===== config.mk =====
export PLATFORM = asap7
export DESIGN_NAME = branch_resolver_flat
export DESIGN_NICKNAME = d
export VERILOG_FILES = /design/src/rtl/branch_resolver_if.sv /design/src/rtl/branch_resolver.sv /design/src/flat_wrapper.sv
export SDC_FILE = /design/constraint.sdc
export NUM_CORES = 1
export LEC_CHECK = 0
export ABC_AREA = 0
export BUFFER_PORTS_ARGS = -buffer_cell BUFx2_ASAP7_75t_R
export CAP_MARGIN = 5
export CORE_ASPECT_RATIO = 1.25
export CORE_MARGIN = 3
export CORE_UTILIZATION = 38
export CORNER = BC
export DETAILED_ROUTE_END_ITERATION = 8
export GPL_ROUTABILITY_DRIVEN = 1
export PLACE_DENSITY = 0.6
export SLEW_MARGIN = 20
export SYNTH_ARGS = -nofsm -noshare
export SYNTH_HDL_FRONTEND = slang
export SYNTH_SLANG_ARGS = --single-unit
export TNS_END_PERCENT = 100

===== constraint.sdc =====
# times in ps, capacitances in fF
create_clock -name clk -period 600 [get_ports clk]
set_clock_uncertainty 20 [all_clocks]
set_input_delay 30 -clock clk [delete_from_list [all_inputs] [get_ports clk]]
set_output_delay 30 -clock clk [all_outputs]
set_load 5 [all_outputs]

===== src/rtl/branch_resolver_if.sv =====
// EX-stage resolve bus: instruction operands in, predictor feedback and perf counters out.
interface branch_resolver_if #(
    parameter int DATA_W = 32,
    parameter int CNT_W  = 32
);
    logic              stall;
    logic              in_valid;
    logic              in_branch;
    logic              in_predict;
    logic              in_ujtype;
    logic [2:0]        in_funct3;
    logic [DATA_W-1:0] in_pc;
    logic [DATA_W-1:0] in_imm;
    logic [DATA_W-1:0] in_rs1;
    logic [DATA_W-1:0] in_rs2;
    logic              in_pred_taken;
    logic [DATA_W-1:0] out_target;
    logic [DATA_W-1:0] out_branch_pc;
    logic              out_predict;
    logic              out_actual;
    logic              out_branch;
    logic              flush;
    logic [CNT_W-1:0]  br_count;
    logic [CNT_W-1:0]  miss_count;

    modport master (
        output stall, in_valid, in_branch, in_predict, in_ujtype, in_funct3,
               in_pc, in_imm, in_rs1, in_rs2, in_pred_taken,
        input  out_target, out_branch_pc, out_predict, out_actual, out_branch,
               flush, br_count, miss_count
    );

    modport slave (
        input  stall, in_valid, in_branch, in_predict, in_ujtype, in_funct3,
               in_pc, in_imm, in_rs1, in_rs2, in_pred_taken,
        output out_target, out_branch_pc, out_predict, out_actual, out_branch,
               flush, br_count, miss_count
    );
endinterface


===== src/rtl/branch_resolver.sv =====
// Resolves branch/jump outcomes in EX, registers predictor feedback, and squashes
// the wrong-path shadow after a mispredict.
module branch_resolver #(
    parameter int DATA_W      = 32,
    parameter int FLUSH_DEPTH = 2,
    parameter int CNT_W       = 32
) (
    input  logic               clk,
    input  logic               rst,
    branch_resolver_if.slave   bus
);
    typedef enum logic {NORMAL, SHADOW} state_t;

    localparam logic [CNT_W-1:0] CNT_MAX     = '1;
    localparam logic [2:0]       SHADOW_LOAD = 3'(FLUSH_DEPTH);

    state_t            state, state_nx;
    logic [2:0]        shadow_cnt, shadow_cnt_nx;

    logic              cond;
    logic              res_actual, res_predict, res_branch;
    logic [DATA_W-1:0] res_target;
    logic [DATA_W-1:0] seq_pc, rel_pc, jalr_sum;
    logic              accept, is_cond, mispredict;

    logic [DATA_W-1:0] target_q, branch_pc_q;
    logic              predict_q, actual_q, branch_q;
    logic [CNT_W-1:0]  br_cnt_q, miss_cnt_q;

    assign seq_pc   = bus.in_pc + DATA_W'(4);
    assign rel_pc   = bus.in_pc + bus.in_imm;
    assign jalr_sum = bus.in_rs1 + bus.in_imm;

    always_comb begin
        cond = 1'b0;
        case (bus.in_funct3)
            3'b000:  cond = (bus.in_rs1 == bus.in_rs2);
            3'b001:  cond = (bus.in_rs1 != bus.in_rs2);
            3'b100:  cond = ($signed(bus.in_rs1) <  $signed(bus.in_rs2));
            3'b101:  cond = ($signed(bus.in_rs1) >= $signed(bus.in_rs2));
            3'b110:  cond = (bus.in_rs1 <  bus.in_rs2);
            3'b111:  cond = (bus.in_rs1 >= bus.in_rs2);
            default: cond = 1'b0;
        endcase
    end

    always_comb begin
        res_actual  = 1'b0;
        res_predict = 1'b0;
        res_branch  = 1'b0;
        res_target  = seq_pc;
        if (bus.in_branch) begin
            if (bus.in_predict) begin
                res_actual  = cond;
                res_predict = bus.in_pred_taken;
                res_branch  = 1'b1;
                res_target  = cond ? rel_pc : seq_pc;
            end else begin
                // Unconditional jumps are always "predicted" taken, so they never flush.
                res_actual  = 1'b1;
                res_predict = 1'b1;
                res_target  = bus.in_ujtype ? rel_pc : {jalr_sum[DATA_W-1:1], 1'b0};
            end
        end
    end

    assign accept     = bus.in_valid && !bus.stall && (state == NORMAL);
    assign is_cond    = bus.in_branch && bus.in_predict;
    assign mispredict = accept && (res_predict != res_actual);

    always_comb begin
        state_nx      = state;
        shadow_cnt_nx = shadow_cnt;
        if (!bus.stall) begin
            case (state)
                NORMAL: if (mispredict) begin
                    state_nx      = SHADOW;
                    shadow_cnt_nx = SHADOW_LOAD;
                end
                SHADOW: begin
                    shadow_cnt_nx = shadow_cnt - 3'd1;
                    if (shadow_cnt == 3'd1) state_nx = NORMAL;
                end
                default: state_nx = NORMAL;
            endcase
        end
    end

    always_ff @(posedge clk) begin
        if (rst) begin
            state      <= NORMAL;
            shadow_cnt <= '0;
        end else begin
            state      <= state_nx;
            shadow_cnt <= shadow_cnt_nx;
        end
    end

    always_ff @(posedge clk) begin
        if (rst) begin
            target_q    <= '0;
            branch_pc_q <= '0;
            predict_q   <= 1'b0;
            actual_q    <= 1'b0;
            branch_q    <= 1'b0;
            br_cnt_q    <= '0;
            miss_cnt_q  <= '0;
        end else if (!bus.stall) begin
            if (accept) begin
                target_q    <= res_target;
                branch_pc_q <= bus.in_pc;
                predict_q   <= res_predict;
                actual_q    <= res_actual;
                branch_q    <= res_branch;
            end else begin
                target_q    <= '0;
                branch_pc_q <= '0;
                predict_q   <= 1'b0;
                actual_q    <= 1'b0;
                branch_q    <= 1'b0;
            end
            if (accept && is_cond && br_cnt_q != CNT_MAX) br_cnt_q <= br_cnt_q + CNT_W'(1);
            if (mispredict && miss_cnt_q != CNT_MAX)      miss_cnt_q <= miss_cnt_q + CNT_W'(1);
        end
    end

    assign bus.out_target    = target_q;
    assign bus.out_branch_pc = branch_pc_q;
    assign bus.out_predict   = predict_q;
    assign bus.out_actual    = actual_q;
    assign bus.out_branch    = branch_q;
    assign bus.flush         = predict_q ^ actual_q;
    assign bus.br_count      = br_cnt_q;
    assign bus.miss_count    = miss_cnt_q;
endmodule

===== src/flat_wrapper.sv =====
// flat-port wrapper written by rule: the top's interface ports become plain ports
module branch_resolver_flat 
#(
    parameter int DATA_W      = 32,
    parameter int FLUSH_DEPTH = 2,
    parameter int CNT_W       = 32
)
  (clk, rst, bus_stall, bus_in_valid, bus_in_branch, bus_in_predict, bus_in_ujtype, bus_in_funct3, bus_in_pc, bus_in_imm, bus_in_rs1, bus_in_rs2, bus_in_pred_taken, bus_out_target, bus_out_branch_pc, bus_out_predict, bus_out_actual, bus_out_branch, bus_flush, bus_br_count, bus_miss_count);
  branch_resolver_if #(.DATA_W(DATA_W), .CNT_W(CNT_W)) bus_i ();
  input  logic clk;
  input  logic rst;
  input wire logic [$bits(bus_i.stall)-1:0] bus_stall;
  input wire logic [$bits(bus_i.in_valid)-1:0] bus_in_valid;
  input wire logic [$bits(bus_i.in_branch)-1:0] bus_in_branch;
  input wire logic [$bits(bus_i.in_predict)-1:0] bus_in_predict;
  input wire logic [$bits(bus_i.in_ujtype)-1:0] bus_in_ujtype;
  input wire logic [$bits(bus_i.in_funct3)-1:0] bus_in_funct3;
  input wire logic [$bits(bus_i.in_pc)-1:0] bus_in_pc;
  input wire logic [$bits(bus_i.in_imm)-1:0] bus_in_imm;
  input wire logic [$bits(bus_i.in_rs1)-1:0] bus_in_rs1;
  input wire logic [$bits(bus_i.in_rs2)-1:0] bus_in_rs2;
  input wire logic [$bits(bus_i.in_pred_taken)-1:0] bus_in_pred_taken;
  output wire logic [$bits(bus_i.out_target)-1:0] bus_out_target;
  output wire logic [$bits(bus_i.out_branch_pc)-1:0] bus_out_branch_pc;
  output wire logic [$bits(bus_i.out_predict)-1:0] bus_out_predict;
  output wire logic [$bits(bus_i.out_actual)-1:0] bus_out_actual;
  output wire logic [$bits(bus_i.out_branch)-1:0] bus_out_branch;
  output wire logic [$bits(bus_i.flush)-1:0] bus_flush;
  output wire logic [$bits(bus_i.br_count)-1:0] bus_br_count;
  output wire logic [$bits(bus_i.miss_count)-1:0] bus_miss_count;
  assign bus_i.stall = bus_stall;
  assign bus_i.in_valid = bus_in_valid;
  assign bus_i.in_branch = bus_in_branch;
  assign bus_i.in_predict = bus_in_predict;
  assign bus_i.in_ujtype = bus_in_ujtype;
  assign bus_i.in_funct3 = bus_in_funct3;
  assign bus_i.in_pc = bus_in_pc;
  assign bus_i.in_imm = bus_in_imm;
  assign bus_i.in_rs1 = bus_in_rs1;
  assign bus_i.in_rs2 = bus_in_rs2;
  assign bus_i.in_pred_taken = bus_in_pred_taken;
  assign bus_out_target = bus_i.out_target;
  assign bus_out_branch_pc = bus_i.out_branch_pc;
  assign bus_out_predict = bus_i.out_predict;
  assign bus_out_actual = bus_i.out_actual;
  assign bus_out_branch = bus_i.out_branch;
  assign bus_flush = bus_i.flush;
  assign bus_br_count = bus_i.br_count;
  assign bus_miss_count = bus_i.miss_count;
  branch_resolver #(.DATA_W(DATA_W), .FLUSH_DEPTH(FLUSH_DEPTH), .CNT_W(CNT_W)) u_core (.clk(clk), .rst(rst), .bus(bus_i));
endmodule

==> results of run 1 <==
[Yosys cell counts, types with 7 or more instances]
master / instances / share of area (%)
AND2x2: 177 / 8.4
AND3x1: 81 / 3.8
AND4x1: 21 / 1.2
AO21x1: 106 / 5.0
AO221x1: 24 / 1.9
AO22x1: 43 / 3.1
AO31x2: 11 / 1.4
AO32x1: 38 / 2.4
AOI21x1: 25 / 1.6
BUFx2: 90 / 3.6
DFFHQNx1: 135 / 21
INVx1: 192 / 4.5
MAJx2: 70 / 5.0
NAND2x1: 60 / 2.8
NOR2x1: 23 / 1.1
OA211x2: 35 / 2.2
OA21x2: 41 / 2.3
OAI21x1: 24 / 1.5
OAI22x1: 7 / 0.55
OR2x2: 29 / 1.4
OR3x1: 30 / 1.4
OR3x4: 9 / 0.64
OR4x1: 18 / 0.99
OR5x1: 7 / 0.44
XNOR2x2: 95 / 8.2
XOR2x2: 91 / 7.9
[critical path: stages, from the launching register on]
cell	delay [ps]
DFFHQNx1	45
OR4x2	37
OR2x2	23
OR3x2	30
OR3x2	30
OR3x2	29
OR3x2	33
OR4x2	39
NOR2x2	10
AO21x2	18
AOI21x1	34
BUFx10	38
NAND2x1	14
OA211x2	24
[kinds of logic (layout without fill, tap and decap cells)]
kind of cell,after synthesis,in the layout,synth area share [%]
buffers and inverters,291,572,8.67
flip-flops,135,135,21.3
AO/OA/AOI/OAI,385,385,24.8
AND/OR/NAND/NOR,474,474,23.5
adder cells (fa/ha/maj),73,73,5.30
XOR/XNOR,188,188,16.3
[registers in the layout, summed over array words and instances, names as in the netlist]
register / cells
u_core.bus.out_branch: 1
u_core.state: 1
u_core.bus.out_predict: 1
u_core.bus.br_count: 32
u_core.bus.out_target: 32
u_core.shadow_cnt: 3
u_core.bus.miss_count: 32
u_core.bus.out_branch_pc: 32
u_core.bus.out_actual: 1
[where the power goes]
part           switching [mW]  total, mW  internal [mW]
clock network           0.171      0.542          0.372
logic                   0.191      0.410          0.218
registers             0.00324      0.356          0.353
[final cells by class]
class	count	area share (%)
flip-flops and latches	135	18.2
clock buffers	26	3.55
inverters	192	3.89
repair buffers	349	11.9
multi-input cells	1120	59.8
clock inverters	5	0.216
well taps	180	2.43
[worst paths after layout]
kind                                 start                          end  slack, ps  cells past startpoint
setup / recovery  u_core.bus.miss_count[0]    u_core.bus.miss_count[12]        157                     13
hold / removal                bus_in_pc[0]  u_core.bus.out_branch_pc[0]          2                      5
setup reg to reg  u_core.bus.miss_count[0]    u_core.bus.miss_count[12]        157                     13
hold reg to reg   u_core.bus.out_target[9]     u_core.bus.out_target[9]         16                      1
[placed cells by master, fill, tap and decap left out, types with 3 or more instances in the layout]
cell        n
AND4x1     21
BUFx24      3
AO21x2      3
BUFx4f      3
AO32x1     38
NOR2x1     23
NAND2x1    60
OR4x1      18
INVx1     191
AO21x1    106
OAI22x1     7
AND5x1      4
OR3x2       5
DFFHQNx1  135
OR3x1      30
AO221x1    24
AOI211x1    6
XOR2x2     91
BUFx16f    16
BUFx12      3
AND3x1     81
OA21x2     41
AO31x2     11
OA31x2      4
OR5x1       7
OAI21x1    24
OR3x4       9
AOI21x1    25
FAx1        3
OA22x2      4
MAJx2      70
OR2x2      29
BUFx2     345
OA211x2    35
XNOR2x2    95
AOI221x1    6
AND2x2    177
AO22x1     43
[metrics by stage]
step / util, % / worst slack (ps) / cells
2_1_floorplan: - / 216 / 1546
3_3_place_gp: 42.4 / 145 / 1900
3_5_place_dp: 42.4 / 155 / 1901
4_1_cts: 45.3 / 160 / 2007
5_1_grt: 45.3 / 146 / 2007
6_report: 45.3 / 157 / 2007
[metal layers]
| metal | GRT usage, % | vias up |
|---|---|---|
| M6 | 0 | 0 |
| M1 | - | 5852 |
| M4 | 4.51 | 166 |
| M2 | 14.8 | 7989 |
| M5 | 3.10 | 0 |
| M7 | 0 | - |
| M3 | 15.5 | 678 |
==> flow_results.org, run 1 <==
** Status
- Run status :: finished clean

** Clock tree
- The later pin in the worst-skew pair is clocked with a latency of roughly 63 ps.
- CTS tree :: built
- The H-tree was split into 4 levels.
- TritonCTS created 17 clock buffers.
- Clock-pin slew was measured on the worst setup and hold paths at 10 ps.
- Post-CTS timing repair inserted 0 buffers for setup.
- In this run, post-CTS hold repair placed 75 buffers.
- Clock Tree Buf Depth :: 2
- Clock tree synthesis selected as its root buffer the cell BUFx8.
- Gates resized, CTS repair :: 0
- For this design, the sink count on the clock tree is 135.

** Timing
- Setup violations remaining at the end of the flow were counted as 0.
- Hold is met by 2.45 ps.
- The number of pins exceeding their max-slew limit in the final report was 0.
- Final Hold Viols :: 0
- The clock period could shrink to approximately 440 ps.
- Dividing the final minimum period by the clock period gives roughly 74%.
- For the pin with the worst max-slew slack, the measured transition is 182 ps.
- Setup repair after global routing left no endpoint under its margin.
- Based on the critical path, the design can be clocked at up to 2260 MHz.
- Headroom to the max-slew limit came out at 43.2%.
- Setup TNS :: 0 ps

** Final layout
- Layout fillers :: between 2000 and 3000
- Total Nets Final :: between 1500 and 2000
- The area growth from synthesis to layout is 17.0%.
- # diodes :: 0
- Sequential Area :: 39.4 um2
- Share of final-layout standard cells stronger than drive strength 1 :: a little over half
- Once layout is done, the placed cells without fillers occupy 216 um2.
- Summing all multi-input logic gate instances after layout gives between 100 and 150 um2.

** Routing
- M4 wire len :: approximately 640 um
- Wirelength, routed :: 5240 um
- Number of vias per cell :: 7.32
- Total iterations of the first detailed-routing run :: 5
- After detailed routing, the wire length on M2 is 1850 um.
- Dividing the detail-routed wire length by the instance count gives 2.61 um.
- Max Used Layer :: M5
- Via count :: 14700
- After detailed routing, the number of remaining DRC violations is 0.
- Once detail routing completed, the nets flagged for antenna violations numbered 0.
- Summed over all nets, wire length on M3 after detailed routing comes to between 2000 and 2500 um.
- Number of DRC markers in iteration 0 :: 305

** Floorplan
- DIE AREA :: 788 um2
- The total area inside the core boundary comes to 478 um2.
- Overall die width :: 25.7 um
- I/O Pins :: 271
- Rows :: 90
- Die H :: 30.6 um
- Initial Util :: a little under 40%

** Power and ir drop
- The worst-case IR drop observed on VDD is 2.71 mV.
- After layout, the design draws a total of roughly 1.3 mW.
- Pleak :: 151 nW
- Power per standard cell area :: 6050 nW/um2

** Setup path
- The worst setup path is launched from a flip-flop.
- Of all nets on the critical path, the largest fanout is 17.
- Data on the critical path is required at its endpoint by 630 ps.
- CP Class :: reg2reg
- STA classifies the critical path endpoint as a flip-flop.
- STA puts the critical path data arrival time at 473 ps.

** GRT
- Residual overflow from global routing :: 0
- Vias in the first global route :: 13900
- First-pass GRT wire length :: 7660 um
- Entering global routing, the biggest net connects 80 pins.
- Combined global-route utilization of all metal layers :: 7.75%

** Placed design
- Dpl cell area :: 203 um2
- The HPWL after detailed placement is 4380 um.
- Buffers added on ports :: 270
- Gpl congestion :: around 0.57

** Synthesis
- For this run, the number of Yosys warnings is 1.
- After synthesis, the netlist uses 51 different library cells.
- Synthesized Nets :: 1688
- Part of the Yosys area used for sequential elements :: 21.3%
- In this run, synthesis produced a sequential element count of 135.
- Async S/R FF share, synth :: 0%
- For this run, the leading register cell type out of synthesis is DFFHQNx1.
- Syn Inst Count :: around 1500
- Each instance of the synthesized netlist takes up on average 0.119 um2.
- The synthesized netlist occupies a cell area of 185 um2.

** Flow run
- Count of max-cap constraint violations :: 0

** Min path
- Worst min-delay path class :: in2reg
Note: power is estimated with default switching activity, not from simulation.
==> inputs of run 2 (changes only) <==
ABC_AREA = 1   (was 0)
PLACE_DENSITY = 0.59   (was 0.6)
clock period = 450 ps   (was 600 ps; I/O delays follow)
==> run 2 against run 1 <==
Sequential share of layout area down 3.4 points. Wire length up 17%. Worst setup slack worse by 92 ps. Area after synthesis up 23%. Register-to-register slack worse by 92 ps. Fmax up 15%. Clock power up 37%. Global-route usage up 0.057 points. Largest power group unchanged.
==> flow_results.org, run 2 <==
** Final layout
- Share of the core filled with cells in the final layout :: 45.0% (-0.24 points)
- The fraction of layout instances using a drive strength above 1 came to 35.9% (-17 points).
- Number of standard cells in the final layout excluding fillers :: 2638 (+31%)
- Area taken by multi-input logic gates :: 166 um2 (+28%)
- The post-route cell area is 265 um2 (+23%).
- The count of antenna diodes in the layout was 0 (unchanged).
- The library cell used most frequently in the layout, excluding fill and tap cells, is BUFx2.
- Sequential Area :: 39.4 um2 (unchanged)
- Layout fillers :: 3267 (+27%)
- In the layout the commonest cells are BUFx2, INVx1, NAND2x1.
- The final layout net count came to 2567 (+31%).
- Area grow syn2layout :: 16.5%

** Placed design
- Gpl congestion :: 0.547 (-4.5%)
- The half-perimeter wire length after placement is 5320 um (+21%).
- Placed cell count :: 2492 (+31%)
- Buffers added on ports :: 270 (unchanged)
- The minimum setup slack after placement came to 63.8 ps (-90.9 ps).
- The cell area reported after detailed placement is 248 um2 (+22%).

** Clock tree
- The clock sink count is 135 (unchanged).
- Clock slew at reported path FFs :: 14 ps (+4 ps)
- Gates resized, CTS repair :: 0 (unchanged)
- Inserted Clock Buffers :: 17 (unchanged)
- The number of levels the H-tree was split into is 4 (unchanged).
- Clock Tree Buf Depth :: 2 (unchanged)
- The tree is rooted in a BUFx8.
- TritonCTS built the clock tree.
- The clock latency on the worst-skew pair is 65 ps (+2 ps).
- Setup bufs post-CTS :: 0 (unchanged)

** Synthesis
- Post-synthesis cell type with the largest combined area :: DFFHQNx1
- Synthesized cell area :: 228 um2 (+23%)
- Top cell type's share of synthesized area :: 17.3% (-4.0 points)
- The total number of yosys warnings was 1 (unchanged).
- The area share of and/or/nand/nor cells after synthesis came to 31.6% (+8.1 points).
- Synth cell types :: 41 (-20%)
- Syn Inst Count :: 2084 (+35%)
- Async S/R FF share, synth :: 0% (unchanged)
- The area share of xor/xnor cells in the synthesized design was 13.1% (-3.2 points).
- Sorting the synthesized cells by area gives the leading types as DFFHQNx1, AOI21x1, XOR2x2, NAND2x1, NOR2x1.
- The average size of a mapped cell came to 0.109 um2 (-8.6%).
- The synthesized flop and latch total is 135 (unchanged).
- Synthesized Nets :: 2226 (+32%)
- Post-synthesis share of cell area spent on full adders, half adders and majority gates :: 0.788% (-4.5 points)
- The compound-cell area share of the yosys netlist came to 27.5% (+2.6 points).
- Commonest cells post-synth :: INVx1, NAND2x1, NOR2x1
- Dominant register cell in the synthesized netlist :: DFFHQNx1
- Top-count cell post-synth :: INVx1
- After synthesis, the largest family of logic cells by area is simple AND/OR/NAND/NOR gates.
- The sequential cell area fraction in the yosys report is 17.3% (-4.0 points).

** Floorplan
- I/O Pins :: 271 (unchanged)
- The number of standard-cell rows in the floorplan is 100 (+11%).
- The core area was 589 um2 (+23%).
- The full die area came to 930 um2 (+18%).
- The die span in x was 27.9 um (+8.4%).
- Initial Util :: 38.6% (about the same)
- Die H :: 33.4 um (+8.9%)

** Setup path
- CP startpoint kind :: flip-flop
- Count of cells along the worst register-to-register path :: 16 (+3)
- Req. time, crit path :: 481 ps (-150 ps)
- The worst setup path is captured at a flip-flop.
- The signal arrival time at the worst endpoint came to 415 ps (-58 ps).
- The worst register-to-register path begins at u_core.bus.br_count[1].
- Crit path capture :: u_core.bus.br_count[17]
- The slack of the worst reg-to-reg path was 66 ps (-92 ps).
- First element of the critical path :: u_core.bus.br_count[1]
- Max FO, Critical Path :: 37 (+20)
- Reg-to-reg critical path endpoint :: u_core.bus.br_count[17]
- CP Class :: reg2reg

** Timing
- The slew of the pin with the lowest slew margin was 210 ps (+27.8 ps).
- The worst slew slack as a fraction of its limit is 34.5% (-8.7 points).
- Hold slack final :: 0.461 ps (-1.99 ps)
- Unrepaired setup endpoints after global routing :: false
- Max Transition Viols Final :: 0 (unchanged)
- The achievable clock frequency came to 2600 MHz (+15%).
- The final critical-path setup slack was 65.6 ps (-91.6 ps).
- Final Hold Viols :: 0 (unchanged)
- Setup TNS :: 0 ps (unchanged)
- The total setup violations reported at the end of the flow came to 0 (unchanged).
- Post-layout min period :: 384 ps (-58.4 ps)
- Period Utilization, post-route :: 85.4% (+12 points)

** Routing
- The total number of vias was 17500 (+19%).
- M4 wire len :: 735 um (+15%)
- The detailed-route wire length per cell came to 2.32 um (-11%).
- The M3 routed wirelength came to 3100 um (+27%).
- The count of unresolved DRC violations after routing was 0 (unchanged).
- Post-route M2 wirelength :: 2000 um (+8.2%)
- The ratio of routed vias to standard cells is 6.64 (-9.3%).
- The initial detailed-routing violation count was 167 (-45%).
- The number of detailed-route iterations in the first pass was 4 (-1).
- The post-detailed-route count of antenna-violating nets is 0 (unchanged).
- The aggregate routed wire length is 6130 um (+17%).

** GRT
- The pin count of the biggest net entering global routing came to 59 (-26%).
- Combined global-route utilization of all metal layers :: 7.81% (+0.057 points)
- The global-route wire length before repair came to 9150 um (+19%).
- The via count of the first global-routing pass was 17200 (+23%).
- Residual overflow from global routing :: 0 (unchanged)

** Power and ir drop
- Switching part of the total :: 33.9% (+6.0 points)
- Part of the total power dissipated in the clock network :: 39.1% (-2.3 points)
- The reported leakage power is 174 nW (+15%).
- The part of the total power dissipated in sequential elements came to 25.0% (-2.2 points).
- Internal power :: 1.26 mW (+33%)
- The power density over cell area was 7180 nW/um2 (+19%).
- The net switching power figure was 0.646 mW (+77%).
- The worst IR drop on VDD is 7.57 mV (+180%).
- Logic pwr share :: 35.9% (+4.6 points)
- The overall power consumption came to 1.90 mW (+45%).

** Min path
- The worst hold path belongs to the class in2reg.

** Flow run
- The max-capacitance violation count is 0 (unchanged).

** Status
- Run status :: finished clean
-- run 2: critical path, stage by stage, from the launching register on --
cell      delay [ps]
DFFHQNx1          44
NOR2x1            18
AND2x2            17
NAND2x1            7
NOR2x1            19
NAND2x1           17
INVx1             15
AND3x1            27
NAND2x1           13
NOR2x1            17
AND3x1            31
NOR2x1            13
BUFx6f            20
INVx1             30
OR2x2             23
NAND2x1            8
AOI21x1           12
-- run 2: repair_timing --
item | 4_1_cts | 5_1_grt
hold endpoints to repair | 95 | 5
setup endpoints to repair | 0 | 0
hold buffers | 109 | 5
-- run 2: per-layer routing --
metal	global-route usage (%)	share of wire, %
M7	0	0
M5	2.62	4.9
M2	14.1	33
M4	4.26	12
M6	0	0
M3	16.8	50
-- run 2: cell type report --
class,instances,area share (%)
Inverter,354,5.89
Tap cell,200,2.20
Multi-Input combinational cell,1520,62.6
Sequential cell,135,14.8
Clock inverter,10,0.566
Clock buffer,22,2.75
Timing Repair Buffer,397,11.1
-- run 2: worst min path at each step --
stage	endpoint	from	cells past startpoint	slack (ps)
after global routing	u_core.bus.out_target[20]	bus_in_imm[20]	5	0.006
final	u_core.bus.out_target[28]	bus_in_pc[28]	6	0.5
after CTS	u_core.bus.out_branch_pc[24]	bus_in_pc[24]	5	0.006
after detailed placement	u_core.bus.br_count[17]	u_core.bus.br_count[17]	1	16
after floorplan	u_core.bus.br_count[21]	u_core.bus.br_count[21]	1	15
after global placement	u_core.bus.br_count[21]	u_core.bus.br_count[21]	1	16
-- run 2: power groups by stage --
| stage | registers, mW | clock network [mW] | logic, mW |
|---|---|---|---|
| floorplan | 0.488 | 0 | 0.551 |
| global placement | 0.489 | 0 | 0.658 |
| detailed placement | 0.489 | 0 | 0.662 |
| CTS | 0.476 | 0.751 | 0.686 |
| global route | 0.476 | 0.769 | 0.715 |
| finish | 0.476 | 0.745 | 0.683 |
-- run 2: cell families after synthesis --
family	after synthesis
fa+ha+maj	12
flops	135
compound gates	561
buf+inv	429
xor+xnor	185
simple gates	762
==> inputs of run 3 (changes only) <==
ABC_AREA = default   (was 1)
CORE_UTILIZATION = 35   (was 38)
PLACE_DENSITY = 0.56   (was 0.59)
==> run 3 against run 2 <==
Combinational power shrank 19%. Sequential share of layout area grew 3.2 points. First-iteration DRC count grew 66%. Utilization shrank 3.1 points. Sequential power is essentially flat. Count of clock-buffer cells in the layout grew 6. Final area shrank 18%. Worst setup slack lost 39 ps. Die area shrank 9.6%. Fmax shrank 9.2%. Wire length shrank 11%. Via count shrank 16%. Critical endpoint is now u_core.bus.miss_count[0].
==> flow_results.org, run 3 (same netlist as run 1, synthesis figures left out) <==
** Status
- Run status :: finished clean

** Clock tree
- CTS Sinks :: 135 (unchanged)
- Inserted Clock Buffers :: 17 (unchanged)
- Clock root cell :: BUFx8
- The clock latency on the worst-skew pair was 62 ps (-3 ps).
- The buffer count from post-CTS setup fixing came to 0 (unchanged).
- CTS tree :: built
- The cts-stage hold buffer count came to 105 (-3.7%).
- Clock slew at reported path FFs :: 12 ps (-2 ps)
- Clock Tree Buf Depth :: 2 (unchanged)
- Number of H-tree branching levels :: 4 (unchanged)
- Gates resized, CTS repair :: 0 (unchanged)

** Placed design
- Gpl congestion :: 0.559 (+2.2%)
- The half-perimeter wire length after placement was 4540 um (-15%).
- Placed cell count :: 1915 (-23%)
- The port buffer count was 270 (unchanged).

** Routing
- Number of DRC markers in iteration 0 :: 278 (+66%)
- The ratio of routed vias to standard cells is 7.21 (+8.6%).
- The number of detailed-route iterations in the first pass is 4 (unchanged).
- # DRC :: 0 (unchanged)
- The aggregate routed wire length was 5460 um (-11%).
- Post-DRT Antenna Nets :: 0 (unchanged)
- The total number of vias was 14800 (-16%).
- Per-cell routed wire length :: 2.66 um (+14%)

** Floorplan
- The initial cell density of the core came to 35.5% (-3.2 points).
- Core Footprint :: 521 um2 (-12%)
- The number of I/O pins is 271 (unchanged).
- The die span in x came to 26.5 um (-4.8%).
- DIE AREA :: 841 um2 (-9.6%)
- Rows :: 94 (-6.0%)
- Die H :: 31.7 um (-5.0%)

** Power and ir drop
- Pleak :: 152 nW (-13%)
- The worst IR drop on VDD is 4.10 mV (-46%).
- The overall power consumption was 1.68 mW (-12%).
- The power density over cell area was 7700 nW/um2 (+7.2%).

** Final layout
- Layout fillers :: 2774 (-15%)
- Sequential Area :: 39.4 um2 (unchanged)
- Number of standard cells in the final layout excluding fillers :: 2052 (-22%)
- The total area of multi-input combinational cells is 129 um2 (-22%).
- Compared with the post-synthesis result, the final layout area differs by 18.1%.
- The fraction of layout instances using a drive strength above 1 is 54.0% (+18 points).
- Leaving out fill and tap cells, the most frequent cell in the layout is BUFx2.
- Share of the core filled with cells in the final layout :: 41.9% (-3.1 points)
- In the layout the commonest cells are BUFx2, INVx1, AND2x2.
- The final layout net count was 1993 (-22%).
- The count of antenna diodes in the layout is 0 (unchanged).

** Setup path
- CP Class :: reg2reg
- The worst setup path is captured at a flip-flop.
- The required time of the critical path came to 478 ps (-3 ps).
- The signal arrival time at the worst endpoint came to 451 ps (+36 ps).
- The highest net fanout along the worst path came to 16 (-57%).
- STA classifies the critical path startpoint as a flip-flop.

** Timing
- Setup TNS :: 0 ps (unchanged)
- The worst-case hold slack was 0.473 ps (+0.0112 ps).
- Max Transition Viols Final :: 0 (unchanged)
- The number of endpoints with negative hold slack in the final report came to 0 (unchanged).
- The slew of the pin with the lowest slew margin came to 132 ps (-77.7 ps).
- Post-layout min period :: 423 ps (+38.8 ps)
- The part of the cycle the worst path needs is 94.1% (+8.6 points).
- Setup repair after global routing left no endpoint under its margin.
- # setup viols final :: 0 (unchanged)
- Maximum clock rate :: 2360 MHz (-9.2%)
- Worst slew margin relative to its limit :: 58.8% (+24 points)

** GRT
- The global router's overall resource usage was 7.61% (-0.20 points).
- The via count of the first global-routing pass was 13900 (-19%).
- The pin count of the biggest net entering global routing was 68 (+15%).
- First-pass GRT wire length :: 7950 um (-13%)
- Residual overflow from global routing :: 0 (unchanged)

** Min path
- In this run the worst hold path is classified as in2reg.

** Flow run
- Count of max-cap constraint violations :: 0 (unchanged)
==> run 3: changes by cell type in the layout (fill, tap and decap cells not counted), moves of 38 or more <==
| cell | before | now |
|---|---|---|
| NAND3x1 | 54 | 1 |
| NAND2x1 | 219 | 60 |
| OAI21x1 | 142 | 24 |
| XNOR2x2 | 50 | 95 |
| AO32x1 | 0 | 38 |
| AOI21x1 | 213 | 25 |
| NOR2x1 | 216 | 23 |
| MAJx2 | 9 | 70 |
| INVx1 | 345 | 191 |
==> run 3: final timing paths <==
kind                                    end  slack [ps]  depth (start not counted)                       from
setup / recovery   u_core.bus.miss_count[0]          27                         13   u_core.bus.miss_count[2]
hold / removal    u_core.bus.out_target[31]         0.5                          5             bus_in_imm[30]
setup reg to reg   u_core.bus.miss_count[0]          27                         13   u_core.bus.miss_count[2]
hold reg to reg   u_core.bus.out_target[31]          16                          1  u_core.bus.out_target[31]
==> run 3: power breakdown <==
group / switching (mW) / internal, mW
Sequential: 0.00428 / 0.471
Combinational: 0.258 / 0.297
Clock: 0.216 / 0.433
==> run 3: worst max-delay path, stage by stage (launching register included) <==
cell,delay (ps)
DFFHQNx1,43
OR4x2,37
OR2x2,22
OR3x2,29
OR3x2,31
OR3x2,29
OR3x2,32
OR4x2,38
NOR2x2,10
AO21x2,18
AOI21x1,27
BUFx6f,30
XNOR2x2,23
AND2x2,14
==> run 3: stage by stage <==
step                worst slack (ps)  cell area, um2
floorplan                       66.2             185
CTS                             31.9             218
global route                    18.7             218
global placement                31.5             203
finish                          26.7             218
detailed placement              28.9             203
==> run 3: cell type report <==
type,instances,area share (%)
multi-input combinational,1120,59.3
clock buffer,28,3.15
sequential,135,18.0
inverter,192,3.86
timing repair buffer,385,13.0
clock inverter,4,0.160
tap,188,2.51
==> run 3: per-layer routing <==
metal | vias to the layer above | share of wire, % | wire [um] | GRT usage [%]
M2 | 7998 | 36 | 1950 | 14.9
M4 | 151 | 12 | 656 | 4.05
M6 | 0 | 0 | 0 | 0
M1 | 5924 | - | - | -
M3 | 717 | 47 | 2560 | 15.3
M5 | 0 | 5.5 | 298 | 2.83
M7 | - | 0 | 0 | 0
